$ cat src/rtl/issue_pkg.sv
// Shared class, dispatch-bit and FSM definitions for the issue sequencer.
package issue_pkg;

  localparam int unsigned NUM_CLS = 6;

  localparam int unsigned CLS_ALU = 0;
  localparam int unsigned CLS_MUL = 1;
  localparam int unsigned CLS_DIV = 2;
  localparam int unsigned CLS_LD  = 3;
  localparam int unsigned CLS_ST  = 4;
  localparam int unsigned CLS_JMP = 5;

  typedef logic [NUM_CLS-1:0] cls_oh_t;

  localparam int unsigned DISP_ALU    = 0;
  localparam int unsigned DISP_MUL    = 1;
  localparam int unsigned DISP_DIV    = 2;
  localparam int unsigned DISP_LOAD   = 3;
  localparam int unsigned DISP_STORE  = 4;
  localparam int unsigned DISP_UJUMP  = 5;
  localparam int unsigned DISP_BRANCH = 6;

  typedef logic [6:0] dec_disp_t;

  typedef enum logic {
    RUN       = 1'b0,
    WAIT_CTRL = 1'b1
  } issue_state_e;

  // Branches and unconditional jumps share the single JMP class.
  function automatic cls_oh_t disp_to_class(input dec_disp_t d);
    cls_oh_t c;
    c          = '0;
    c[CLS_ALU] = d[DISP_ALU];
    c[CLS_MUL] = d[DISP_MUL];
    c[CLS_DIV] = d[DISP_DIV];
    c[CLS_LD]  = d[DISP_LOAD];
    c[CLS_ST]  = d[DISP_STORE];
    c[CLS_JMP] = d[DISP_BRANCH] | d[DISP_UJUMP];
    return c;
  endfunction

endpackage

$ cat src/rtl/rs_credit_ctr.sv
// Occupancy counter for one reservation-station class; saturates at 0.
module rs_credit_ctr #(
  parameter int unsigned CAP = 2,
  localparam int unsigned W = $clog2(CAP + 1)
) (
  input  logic         clk,
  input  logic         rst,
  input  logic         alloc,
  input  logic         rel,
  output logic         full,
  output logic [W-1:0] count
);

  always_ff @(posedge clk or posedge rst) begin
    if (rst) begin
      count <= '0;
    end else if (alloc && !rel) begin
      count <= count + 1'b1;
    end else if (!alloc && rel && (count != '0)) begin
      count <= count - 1'b1;
    end
  end

  assign full = (count == W'(CAP));

  a_no_underflow: assert property (@(posedge clk) disable iff (rst) rel |-> (count != '0));

endmodule

$ cat src/rtl/issue_ctrl.sv
// In-order issue sequencer: one-entry issue register, per-class RS credits, branch blocking.
// Optional statistics counters enabled by ISSUE_CTRL_STATS_EN.
module issue_ctrl
  import issue_pkg::*;
#(
  parameter int unsigned ALU_RS = 3,
  parameter int unsigned MUL_RS = 2,
  parameter int unsigned DIV_RS = 2,
  parameter int unsigned LD_RS  = 2,
  parameter int unsigned ST_RS  = 2,
  parameter int unsigned JMP_RS = 1
) (
  input  logic        clk,
  input  logic        rst,
  input  logic        fetch_valid,
  input  logic [31:0] fetch_inst,
  input  logic [31:0] fetch_pc,
  output logic        fetch_ready,
  output logic [31:0] dec_inst,
  input  logic [6:0]  dec_disp,
  output logic        issue_valid,
  output logic [5:0]  issue_class,
  output logic [31:0] issue_inst,
  output logic [31:0] issue_pc,
  input  logic [5:0]  rs_release,
  input  logic        ctrl_resolve,
  output logic        ctrl_busy
`ifdef ISSUE_CTRL_STATS_EN
  ,
  output logic [31:0] stat_issued,
  output logic [31:0] stat_rs_stall,
  output logic [31:0] stat_ctrl_stall
`endif
);

  function automatic int unsigned cap_of(input int unsigned idx);
    case (idx)
      CLS_ALU: return ALU_RS;
      CLS_MUL: return MUL_RS;
      CLS_DIV: return DIV_RS;
      CLS_LD:  return LD_RS;
      CLS_ST:  return ST_RS;
      default: return JMP_RS;
    endcase
  endfunction

  issue_state_e state;
  logic         ir_valid;
  logic [31:0]  ir_inst;
  logic [31:0]  ir_pc;
  cls_oh_t      cls;
  cls_oh_t      full;
  logic         run;
  logic         cls_known;
  logic         sel_full;
  logic         consumed;

  always_comb begin
    cls         = disp_to_class(dec_disp);
    run         = (state == RUN);
    cls_known   = |cls;
    sel_full    = |(cls & full);
    issue_valid = ir_valid & run & cls_known & ~sel_full;
    consumed    = issue_valid | (ir_valid & run & (dec_disp == '0));
    ctrl_busy   = (state == WAIT_CTRL);
    fetch_ready = (~ir_valid | consumed) & ~ctrl_busy;
    issue_class = issue_valid ? cls : '0;
  end

  assign dec_inst   = ir_inst;
  assign issue_inst = ir_inst;
  assign issue_pc   = ir_pc;

  always_ff @(posedge clk or posedge rst) begin
    if (rst) begin
      ir_valid <= 1'b0;
      ir_inst  <= '0;
      ir_pc    <= '0;
    end else if (fetch_valid && fetch_ready) begin
      ir_valid <= 1'b1;
      ir_inst  <= fetch_inst;
      ir_pc    <= fetch_pc;
    end else if (consumed) begin
      ir_valid <= 1'b0;
    end
  end

  always_ff @(posedge clk or posedge rst) begin
    if (rst) begin
      state <= RUN;
    end else begin
      case (state)
        RUN:       if (issue_valid && cls[CLS_JMP]) state <= WAIT_CTRL;
        WAIT_CTRL: if (ctrl_resolve) state <= RUN;
        default:   state <= RUN;
      endcase
    end
  end

  for (genvar i = 0; i < NUM_CLS; i++) begin : g_cls
    localparam int unsigned CAP = cap_of(i);
    localparam int unsigned W   = $clog2(CAP + 1);
    logic [W-1:0] count;

    rs_credit_ctr #(.CAP(CAP)) u_ctr (
      .clk   (clk),
      .rst   (rst),
      .alloc (issue_class[i]),
      .rel   (rs_release[i]),
      .full  (full[i]),
      .count (count)
    );

    a_cap: assert property (@(posedge clk) disable iff (rst) count <= W'(CAP));
  end

  a_resolve_in_wait: assert property (@(posedge clk) disable iff (rst) ctrl_resolve |-> ctrl_busy);
  a_disp_onehot: assert property (@(posedge clk) disable iff (rst) ir_valid |-> $onehot0(dec_disp));

`ifdef ISSUE_CTRL_STATS_EN
  always_ff @(posedge clk or posedge rst) begin
    if (rst) begin
      stat_issued     <= '0;
      stat_rs_stall   <= '0;
      stat_ctrl_stall <= '0;
    end else begin
      if (issue_valid) stat_issued <= stat_issued + 32'd1;
      if (ir_valid && run && cls_known && sel_full) stat_rs_stall <= stat_rs_stall + 32'd1;
      if (ir_valid && ctrl_busy) stat_ctrl_stall <= stat_ctrl_stall + 32'd1;
    end
  end
`endif

endmodule

$ cat config.mk
export PLATFORM = asap7
export DESIGN_NAME = issue_ctrl
export DESIGN_NICKNAME = d
export VERILOG_FILES = /design/src/rtl/issue_pkg.sv /design/src/rtl/rs_credit_ctr.sv /design/src/rtl/issue_ctrl.sv
export SDC_FILE = /design/constraint.sdc
export NUM_CORES = 1
export LEC_CHECK = 0
export ABC_AREA = 1
export ABC_CLOCK_PERIOD_IN_PS = 290
export BUFFER_PORTS_ARGS = -buffer_cell BUFx2_ASAP7_75t_R
export CORE_MARGIN = 1.2
export CORE_UTILIZATION = 47
export CORNER = TC
export CTS_BUF_LIST = BUFx2_ASAP7_75t_R BUFx4_ASAP7_75t_R BUFx8_ASAP7_75t_R
export DETAILED_ROUTE_END_ITERATION = 10
export PLACE_DENSITY = 0.8
export SYNTH_ARGS = -nofsm -noshare
export SYNTH_HDL_FRONTEND = slang
export SYNTH_SLANG_ARGS = --single-unit
$ cat constraint.sdc
# times in ps, capacitances in fF
create_clock -name clk -period 290 [get_ports clk]
set_input_delay 58 -clock clk [delete_from_list [all_inputs] [get_ports clk]]
set_output_delay 58 -clock clk [all_outputs]
set_load 0.5 [all_outputs]
==> results.yml, run 1 <==
run_status:
  status: "finished with violations"
  violations: "negative setup slack"
final_layout:
  final_layout_size_suffix_gt1_frac: 0.499
  mostFrequentLayoutCell: "BUFx2"
  finalNetCount: 831
  fill_cells: 623
  num_antenna_cells: 0
  mostFrequentLayoutCells: "BUFx2, INVx1, DFFASRHQNx1, TIEHIx1, NOR2x2"
  syn2layout_area_growth_pct: 44.5
  fin_util: 0.695
route:
  dr_total_vias: 4741
  routedLengthm2_um: 458
  drtIter0Drc: 57
  viasPerCell: 5.64
  drt-total-wl_um: 1460
  m3_wirelength_um: 717
  ant_nets: 0
  wl_m4_um: 201
  drc: 0
  wl_per_cell_um: 1.73
  firstDrtPassIters: 3
sta:
  setup_slack_ps: -60.6
  setup_violations: 73
  worstMarginPinSlew_ps: 138
  min_period_ps: 351
  fmax_mhz: 2850
  slew_viol_final: 0
  rsz0062_at_grt: "true"
  hold_slack_ps: 9.21
  clock_skew_ps: 4.64
  slew_headroom: 0.568
  fin_crit_sh: 1.21
  hold_violations: 0
synth:
  synth_cells: 445
  yosysUniqueCellTypes: 26
  synth_seq_cells: 77
  avgSynthCellArea_um2: 0.147
  ys_async_sr_fraction: 1.00
  synth_flop_cell: "DFFASRHQNx1"
  synth_area_um2: 65.4
  ys_warn_count: 1
  ys_seq_area_frac: 0.446
floorplan:
  row_count: 43
  die_h_um: 14.2
  io_pins: 186
  core_area_um2: 136
  chipWidth_um: 14.2
  die-area_um2: 201
  initial_core_util: 0.481
worst_setup_path:
  r2r_end: "dec_inst[16]$_DFFE_PP0P_"
  crit_path_top_delay_cell: "DFFASRHQNx1"
  r2r-start: "g_cls[0].u_ctr.count[0]$_DFFE_PP0P_"
  critPathRequiredTime_ps: 232
  critPathLaunchType: "flip-flop"
  critPathMaxStageDelay_ps: 74
  cp_cell_sequence: "INVx4 > NOR2x2 > OAI21x1 > BUFx3 > NOR2x2 > NAND2x1 > NOR2x1 > NAND2x1 > INVx1 > BUFx3"
  worst_r2r_path_depth: 13
  cp.arrival_ps: 293
  crit_path_end_kind: "primary output"
  cp_max_fo: 2
  crit_type: "reg2out"
  reg2reg_slack_ps: -44
clock_tree:
  clock_sinks: 77
  tritoncts: "built"
  numCtsBuffers: 9
  path_clk_slew_ps: 25
  clock_latency_ps: 65
  cts_buffer_depth: 2
  htreeDepth: 3
  root_buffer: "BUFx4"
global_route:
  grt_pass1_wl_um: 2250
  grt_start_max_net_pins: 78
  grt_usage: 0.0883
  gr-total-overflow: 0
  grt_pass1_vias: 4778
placement:
  hpwl_um: 1130
  io_buffers: 185
  gp_congestion: 0.549
worst_hold_path:
  hold_depth: 3
  hp-start: "fetch_inst[4]"
  min_to: "dec_inst[4]$_DFFE_PP0P_"
  min_path_type: "in2reg"
pwr:
  vdd_drop_max_v: 0.00847
  power_density_nw_per_um2: 22600
  leakagePower_nw: 78.4
  power_mw: 2.13
flow_run:
  cap_violations: 0
[cell type report]
| class | count | area [um2] | share of cell area |
|---|---|---|---|
| sequential | 77 | 29.2 | 0.309 |
| tie | 77 | 3.37 | 0.0356 |
| tap | 86 | 2.51 | 0.0265 |
| multi-input combinational | 213 | 27.7 | 0.293 |
| inverter | 98 | 4.39 | 0.0464 |
| clock inverter | 5 | 0.423 | 0.00447 |
| clock buffer | 11 | 1.17 | 0.0123 |
| timing repair buffer | 274 | 25.7 | 0.272 |
[timing repair]
| item | CTS | global route |
|---|---|---|
| hold buffers | 0 | 0 |
| pin swaps | 5 | 8 |
| gates resized for setup | 57 | 30 |
| cloned | 8 | 0 |
| setup buffers | 19 | 13 |
| setup endpoints to repair | 68 | 73 |
[where the power goes]
part / switching (mW) / internal, mW
Sequential: 0.117 / 0.544
Clock: 0.112 / 0.0788
Combinational: 0.600 / 0.680
Total: 0.829 / 1.30
[worst max-delay path, delay by kind of cell (launching register included)]
family | cells | cell delay (ps)
AO/OA/AOI/OAI | 1 | 17
buffers and inverters | 4 | 71
flip-flops | 1 | 74
AND/OR/NAND/NOR | 5 | 64
[metal layers]
metal | part of all wire | vias up | global-route usage
M6 | 0 | 0 | 0
M1 | - | 1825 | -
M3 | 0.49 | 325 | 0.180
M2 | 0.31 | 2500 | 0.175
M5 | 0.056 | 0 | 0.0334
M4 | 0.14 | 91 | 0.0453
M7 | 0 | - | 0
[Yosys cell counts, types with 2 or more instances]
| library cell | number | area share |
|---|---|---|
| AO21x1 | 2 | 0.0027 |
| NOR3x2 | 2 | 0.0089 |
| OAI21x1 | 13 | 0.023 |
| NOR3x1 | 4 | 0.0098 |
| NAND2x1 | 13 | 0.017 |
| BUFx2 | 38 | 0.042 |
| BUFx6f | 3 | 0.0067 |
| DFFASRHQNx1 | 77 | 0.45 |
| INVx1 | 96 | 0.064 |
| NAND2x2 | 3 | 0.0067 |
| AND3x2 | 3 | 0.0047 |
| AOI21x1 | 68 | 0.12 |
| NOR2x2 | 52 | 0.12 |
| BUFx12f | 7 | 0.028 |
| NAND3x1 | 13 | 0.032 |
| NOR2x1 | 31 | 0.041 |
| AND3x1 | 5 | 0.0067 |
| BUFx3 | 7 | 0.0094 |
[sequential cells by signal (all words and copies together) (netlist names)]
| name | flops |
|---|---|
| issue_pc | 32 |
| ir_valid | 1 |
| dec_inst | 32 |
| ctrl_busy | 1 |
| g_cls.u_ctr.count | 11 |
[worst max path at each step]
stage / to / slack, ps / start / cells past startpoint
6_report: issue_class[0] / -61 / ctrl_busy$_DFF_PP0_ / 10
5_1_grt: issue_class[0] / -76 / ctrl_busy$_DFF_PP0_ / 10
4_1_cts: issue_class[0] / -64 / ctrl_busy$_DFF_PP0_ / 10
3_5_place_dp: issue_pc[12]$_DFFE_PP0P_ / -27 / dec_disp[4] / 12
3_3_place_gp: issue_pc[21]$_DFFE_PP0P_ / -18 / dec_disp[4] / 12
2_1_floorplan: dec_inst[10]$_DFFE_PP0P_ / -11 / g_cls[0].u_ctr.count[0]$_DFFE_PP0P_ / 11
[cell families after synthesis]
group                     Yosys count  share of synthesized area
xor gates and xnor gates            1                    0.00245
other                               1                   0.000669
buffers and inverters             154                      0.155
and+or+nand+nor                   127                      0.245
DFF                                77                      0.446
AOI/OAI and AO/OA                  85                      0.151
[stage by stage]
step | setup TNS, ps | instance area, um2 | instances | worst slack [ps]
6_report | -2891 | 94.5 | 841 | -60.6
3_5_place_dp | -1084 | 84.0 | 785 | -27.4
2_1_floorplan | -591 | 68.7 | 521 | -11.1
4_1_cts | -2876 | 91.3 | 828 | -64.5
5_1_grt | -3662 | 94.5 | 841 | -76.0
3_3_place_gp | -677 | 84.0 | 785 | -18.1
Power figures use the tool's default switching activity.
==> run 2, diff against run 1 <==
- MAX_ROUTING_LAYER: not set -> M5
==> results.yml, run 2 (synthesized netlist as in run 1, its figures left out) <==
sta:
  clock_skew_ps: 4.17
  hold_violations: 0
  rsz0062_at_grt: "true"
  fin_tns_setup_ps: -1755
  setup_slack_ps: -61.5
  slew_viol_final: 0
  fmax_mhz: 2840
  min_period_ps: 352
  hold_slack_ps: 10.1
  setup_violations: 73
  fin_crit_sh: 1.21
  worstMarginPinSlew_ps: 139
  slew_headroom: 0.564
route:
  drtIter0Drc: 46
  ant_nets: 0
  drt-total-wl_um: 1500
  dr_total_vias: 4855
  firstDrtPassIters: 2
  wl_per_cell_um: 1.77
  viasPerCell: 5.75
  drc: 0
worst_setup_path:
  critPathMaxStageDelay_ps: 75
  crit_path_top_delay_cell: "DFFASRHQNx1"
  cp.arrival_ps: 294
  critPathLaunchType: "flip-flop"
  critPathTopFamily: "flip-flops"
  critical_path_buf_inv_count: 4
  cp_cell_sequence: "INVx4 > NOR2x2 > OAI21x1 > BUFx3 > NOR2x1 > NAND2x1 > NOR2x1 > NAND2x1 > INVx1 > BUFx3"
  crit_path_end_kind: "primary output"
  critPathRequiredTime_ps: 232
  cp_max_fo: 2
  crit_type: "reg2out"
final_layout:
  fin_area_um2: 95.8
  mostFrequentLayoutCells: "BUFx2, INVx1, DFFASRHQNx1, TIEHIx1, NOR2x2"
  final_layout_size_suffix_gt1_frac: 0.514
  fin_util: 0.705
  multi_input_area_um2: 28.1
  seqCellArea_um2: 29.2
  num_antenna_cells: 0
  finalNetCount: 835
  syn2layout_area_growth_pct: 46.6
  mostFrequentLayoutCell: "BUFx2"
  fill_cells: 572
clock_tree:
  cts_buffer_depth: 2
  tritoncts: "built"
  clock_sinks: 77
  postCtsHoldBufs: 0
  htreeDepth: 3
  clock_latency_ps: 64
  path_clk_slew_ps: 26
  root_buffer: "BUFx4"
  numCtsBuffers: 9
placement:
  io_buffers: 185
  placed_area_um2: 84.0
  gp_congestion: 0.575
  hpwl_um: 1140
run_status:
  status: "finished with violations"
  violations: "negative setup slack"
floorplan:
  row_count: 43
  io_pins: 186
  chipWidth_um: 14.2
  die-area_um2: 201
  core_area_um2: 136
  die_h_um: 14.2
  initial_core_util: 0.481
pwr:
  intPower_mw: 1.33
  power.share.switching: 0.389
  power_density_nw_per_um2: 22700
  p_seq_frac: 0.305
  leakagePower_nw: 81.2
  clockPowerShare: 0.089
  vdd_drop_max_v: 0.00839
  p_sw_uw: 846
  power_mw: 2.17
  pwr-share-comb: 0.606
global_route:
  grt_usage: 0.121
  grt_start_max_net_pins: 78
  grt_pass1_vias: 4826
  grt_pass1_wl_um: 2370
  gr-total-overflow: 0
worst_hold_path:
  min_path_type: "in2reg"
flow_run:
  cap_violations: 0
==> run 2: worst paths after layout <==
check                           depth (start not counted)                           startpoint  slack (ps)                             endpoint
worst min-delay path                                    3                        fetch_inst[0]          10              dec_inst[0]$_DFFE_PP0P_
worst max register to register                         12  g_cls[0].u_ctr.count[0]$_DFFE_PP0P_         -27             issue_pc[27]$_DFFE_PP0P_
worst max-delay path                                   10                  ctrl_busy$_DFF_PP0_         -62                       issue_class[0]
min in group asynchronous                               3                                  rst          27             dec_inst[20]$_DFFE_PP0P_
max in group asynchronous                               3                                  rst         218  g_cls[4].u_ctr.count[1]$_DFFE_PP0P_
worst min register to register                          1             issue_pc[31]$_DFFE_PP0P_          56             issue_pc[31]$_DFFE_PP0P_
==> run 2: timing repair <==
item,CTS,global route
endpoints found under the setup margin,70,79
resized for setup,68,36
setup buffers,35,6
pin swaps,8,11
cloned,6,0
==> run 2: per-layer routing <==
metal | up-vias | track usage | wire length (um)
M5 | 0 | 0.0403 | 93
M1 | 1832 | - | -
M6 | 0 | - | 0
M4 | 98 | 0.0321 | 188
M7 | - | - | 0
M2 | 2590 | 0.193 | 485
M3 | 335 | 0.189 | 732
==> run 2: tightest hold or removal path, cell delays in order <==
cell and delay [ps]:
BUFx2 17, NOR2x2 9, AOI21x1 7
==> run 2: layout make-up <==
cell class,instances,area share
multi-input combinational,213,0.293
inverter,98,0.0464
clock inverter,5,0.00441
clock buffer,11,0.0122
tap,86,0.0262
tie,77,0.0351
timing repair buffer,278,0.278
sequential,77,0.305
==> run 2: stage by stage <==
step                      std cells  worst slack, ps
after floorplan                 521            -11.1
after global routing            845            -76.8
final                           845            -61.5
after global placement          785            -14.2
after CTS                       842            -64.7
after detailed placement        785            -21.1
==> run 2: power by group through the flow <==
stage	Combinational [mW]	Sequential [mW]	Clock, mW
after global placement	0.977	0.665	0
after CTS	1.26	0.660	0.197
after floorplan	0.712	0.656	0
after global routing	1.38	0.673	0.207
after detailed placement	0.999	0.670	0
final	1.32	0.662	0.193
==> run 3, diff against run 2 <==
- ABC_CLOCK_PERIOD_IN_PS: 290 -> 370
- CORE_UTILIZATION: 47 -> 53
- PLACE_DENSITY: 0.8 -> 0.85
- clock period: 290 -> 370 ps (I/O delays scaled with it)
==> results.yml, run 3 (synthesized netlist as in run 1, its figures left out) <==
run_status:
  status: "finished, final reports clean"
route:
  drt-total-wl_um: 1270
  dr_total_vias: 4379
  viasPerCell: 5.68
  drtIter0Drc: 88
  drc: 0
  firstDrtPassIters: 3
  wl_per_cell_um: 1.64
  ant_nets: 0
global_route:
  grt_pass1_vias: 4174
  gr-total-overflow: 0
  grt_start_max_net_pins: 54
  grt_pass1_wl_um: 1980
  grt_usage: 0.109
placement:
  io_buffers: 185
  place_ws_ps: 25.8
  placed_area_um2: 80.3
  hpwl_um: 1040
  gp_congestion: 0.578
sta:
  min_period_ps: 361
  slew_viol_final: 0
  fin_tns_setup_ps: 0
  slew_headroom: 0.570
  rsz0062_at_grt: "true"
  fmax_mhz: 2770
  worstMarginPinSlew_ps: 138
  setup_violations: 0
  setup_slack_ps: 8.56
  fin_crit_sh: 0.977
  hold_violations: 0
  clock_skew_ps: 4.32
final_layout:
  finalNetCount: 767
  mostFrequentLayoutCells: "BUFx2, INVx1, DFFASRHQNx1, TIEHIx1, AOI21x1"
  syn2layout_area_growth_pct: 29.1
  fin_util: 0.709
  fill_cells: 542
  mostFrequentLayoutCell: "BUFx2"
  num_antenna_cells: 0
  final_layout_size_suffix_gt1_frac: 0.433
  fin_area_um2: 84.4
floorplan:
  io_pins: 186
  initial_core_util: 0.550
  chipWidth_um: 13.5
  row_count: 40
  core_area_um2: 119
  die_h_um: 13.5
  die-area_um2: 182
pwr:
  power_mw: 1.44
  p_sw_uw: 579
  power.share.switching: 0.403
  clockPowerShare: 0.111
  pwr-share-comb: 0.530
  intPower_uw: 857
  leakagePower_nw: 59.4
  power_density_nw_per_um2: 17000
  p_seq_frac: 0.360
  vdd_drop_max_v: 0.00796
worst_setup_path:
  critPathMaxStageDelay_ps: 76
  critPathRequiredTime_ps: 296
  reg2reg_slack_ps: 27
  cp.arrival_ps: 287
  r2r-start: "ctrl_busy$_DFF_PP0_"
  cp_max_fo: 4
  crit_path_top_delay_cell: "DFFASRHQNx1"
  worst_r2r_path_depth: 11
  cp_cell_sequence: "INVx4 > NOR2x2 > OAI21x1 > NOR3x2 > BUFx6f > NAND2x2 > AOI21x1 > BUFx3"
  critical_path_buf_inv_count: 3
  crit_path_end_kind: "primary output"
  critPathTopFamily: "flip-flops"
  r2r_end: "dec_inst[14]$_DFFE_PP0P_"
  crit_type: "reg2out"
  critPathLaunchType: "flip-flop"
clock_tree:
  htreeDepth: 3
  root_buffer: "BUFx4"
  numCtsBuffers: 9
  cts_buffer_depth: 2
  path_clk_slew_ps: 24
  clock_sinks: 77
  postCtsHoldBufs: 0
  clock_latency_ps: 63
  tritoncts: "built"
flow_run:
  cap_violations: 0
worst_hold_path:
  hold_depth: 3
  min_path_type: "in2reg"
  hp-start: "fetch_pc[3]"
  min_to: "issue_pc[3]$_DFFE_PP0P_"
==> run 3: power groups by stage <==
| stage | Clock, mW | Sequential [mW] | Combinational, mW |
|---|---|---|---|
| after floorplan | 0 | 0.514 | 0.560 |
| after global placement | 0 | 0.527 | 0.688 |
| after detailed placement | 0 | 0.529 | 0.703 |
| final | 0.159 | 0.517 | 0.760 |
| after CTS | 0.162 | 0.516 | 0.742 |
| after global routing | 0.170 | 0.525 | 0.803 |
==> run 3: layer usage <==
layer  GRT usage  routed length, um
M4        0.0387                173
M5        0.0428                 96
M2         0.183                431
M7             -                  0
M3         0.151                566
M6             -                  0
==> run 3: timing repair <==
item	4_1_cts	5_1_grt
pin swaps	7	6
setup endpoints to repair	5	7
resized for setup	5	8
setup buffers	10	7
==> run 3: worst min-delay path: stages <==
cell and delay, ps:
BUFx2 17, NOR2x2 9, AOI21x1 7
==> run 3: layout make-up <==
type | instances | area, um2 | area share
Sequential cell | 77 | 29.2 | 0.346
Multi-Input combinational cell | 213 | 26.6 | 0.315
Timing Repair Buffer | 210 | 16.8 | 0.199
Inverter | 98 | 4.40 | 0.0522
Tie cell | 77 | 3.37 | 0.0399
Tap cell | 80 | 2.33 | 0.0276
Clock buffer | 13 | 1.52 | 0.0180
Clock inverter | 3 | 0.219 | 0.00259
==> run 3: worst max path at each step <==
stage,depth (start not counted),start,to
2_1_floorplan,11,ctrl_busy$_DFF_PP0_,dec_inst[10]$_DFFE_PP0P_
3_3_place_gp,11,dec_disp[0],dec_inst[24]$_DFFE_PP0P_
3_5_place_dp,11,dec_disp[0],dec_inst[23]$_DFFE_PP0P_
4_1_cts,9,ctrl_busy$_DFF_PP0_,issue_class[0]
5_1_grt,9,ctrl_busy$_DFF_PP0_,issue_class[0]
6_report,8,ctrl_busy$_DFF_PP0_,fetch_ready
==> run 3: per-stage QoR <==
stage	hold slack (ps)	cells
6_report	27.7	771
3_5_place_dp	57.8	738
3_3_place_gp	57.2	738
4_1_cts	26.1	764
2_1_floorplan	56.0	521
5_1_grt	22.7	771
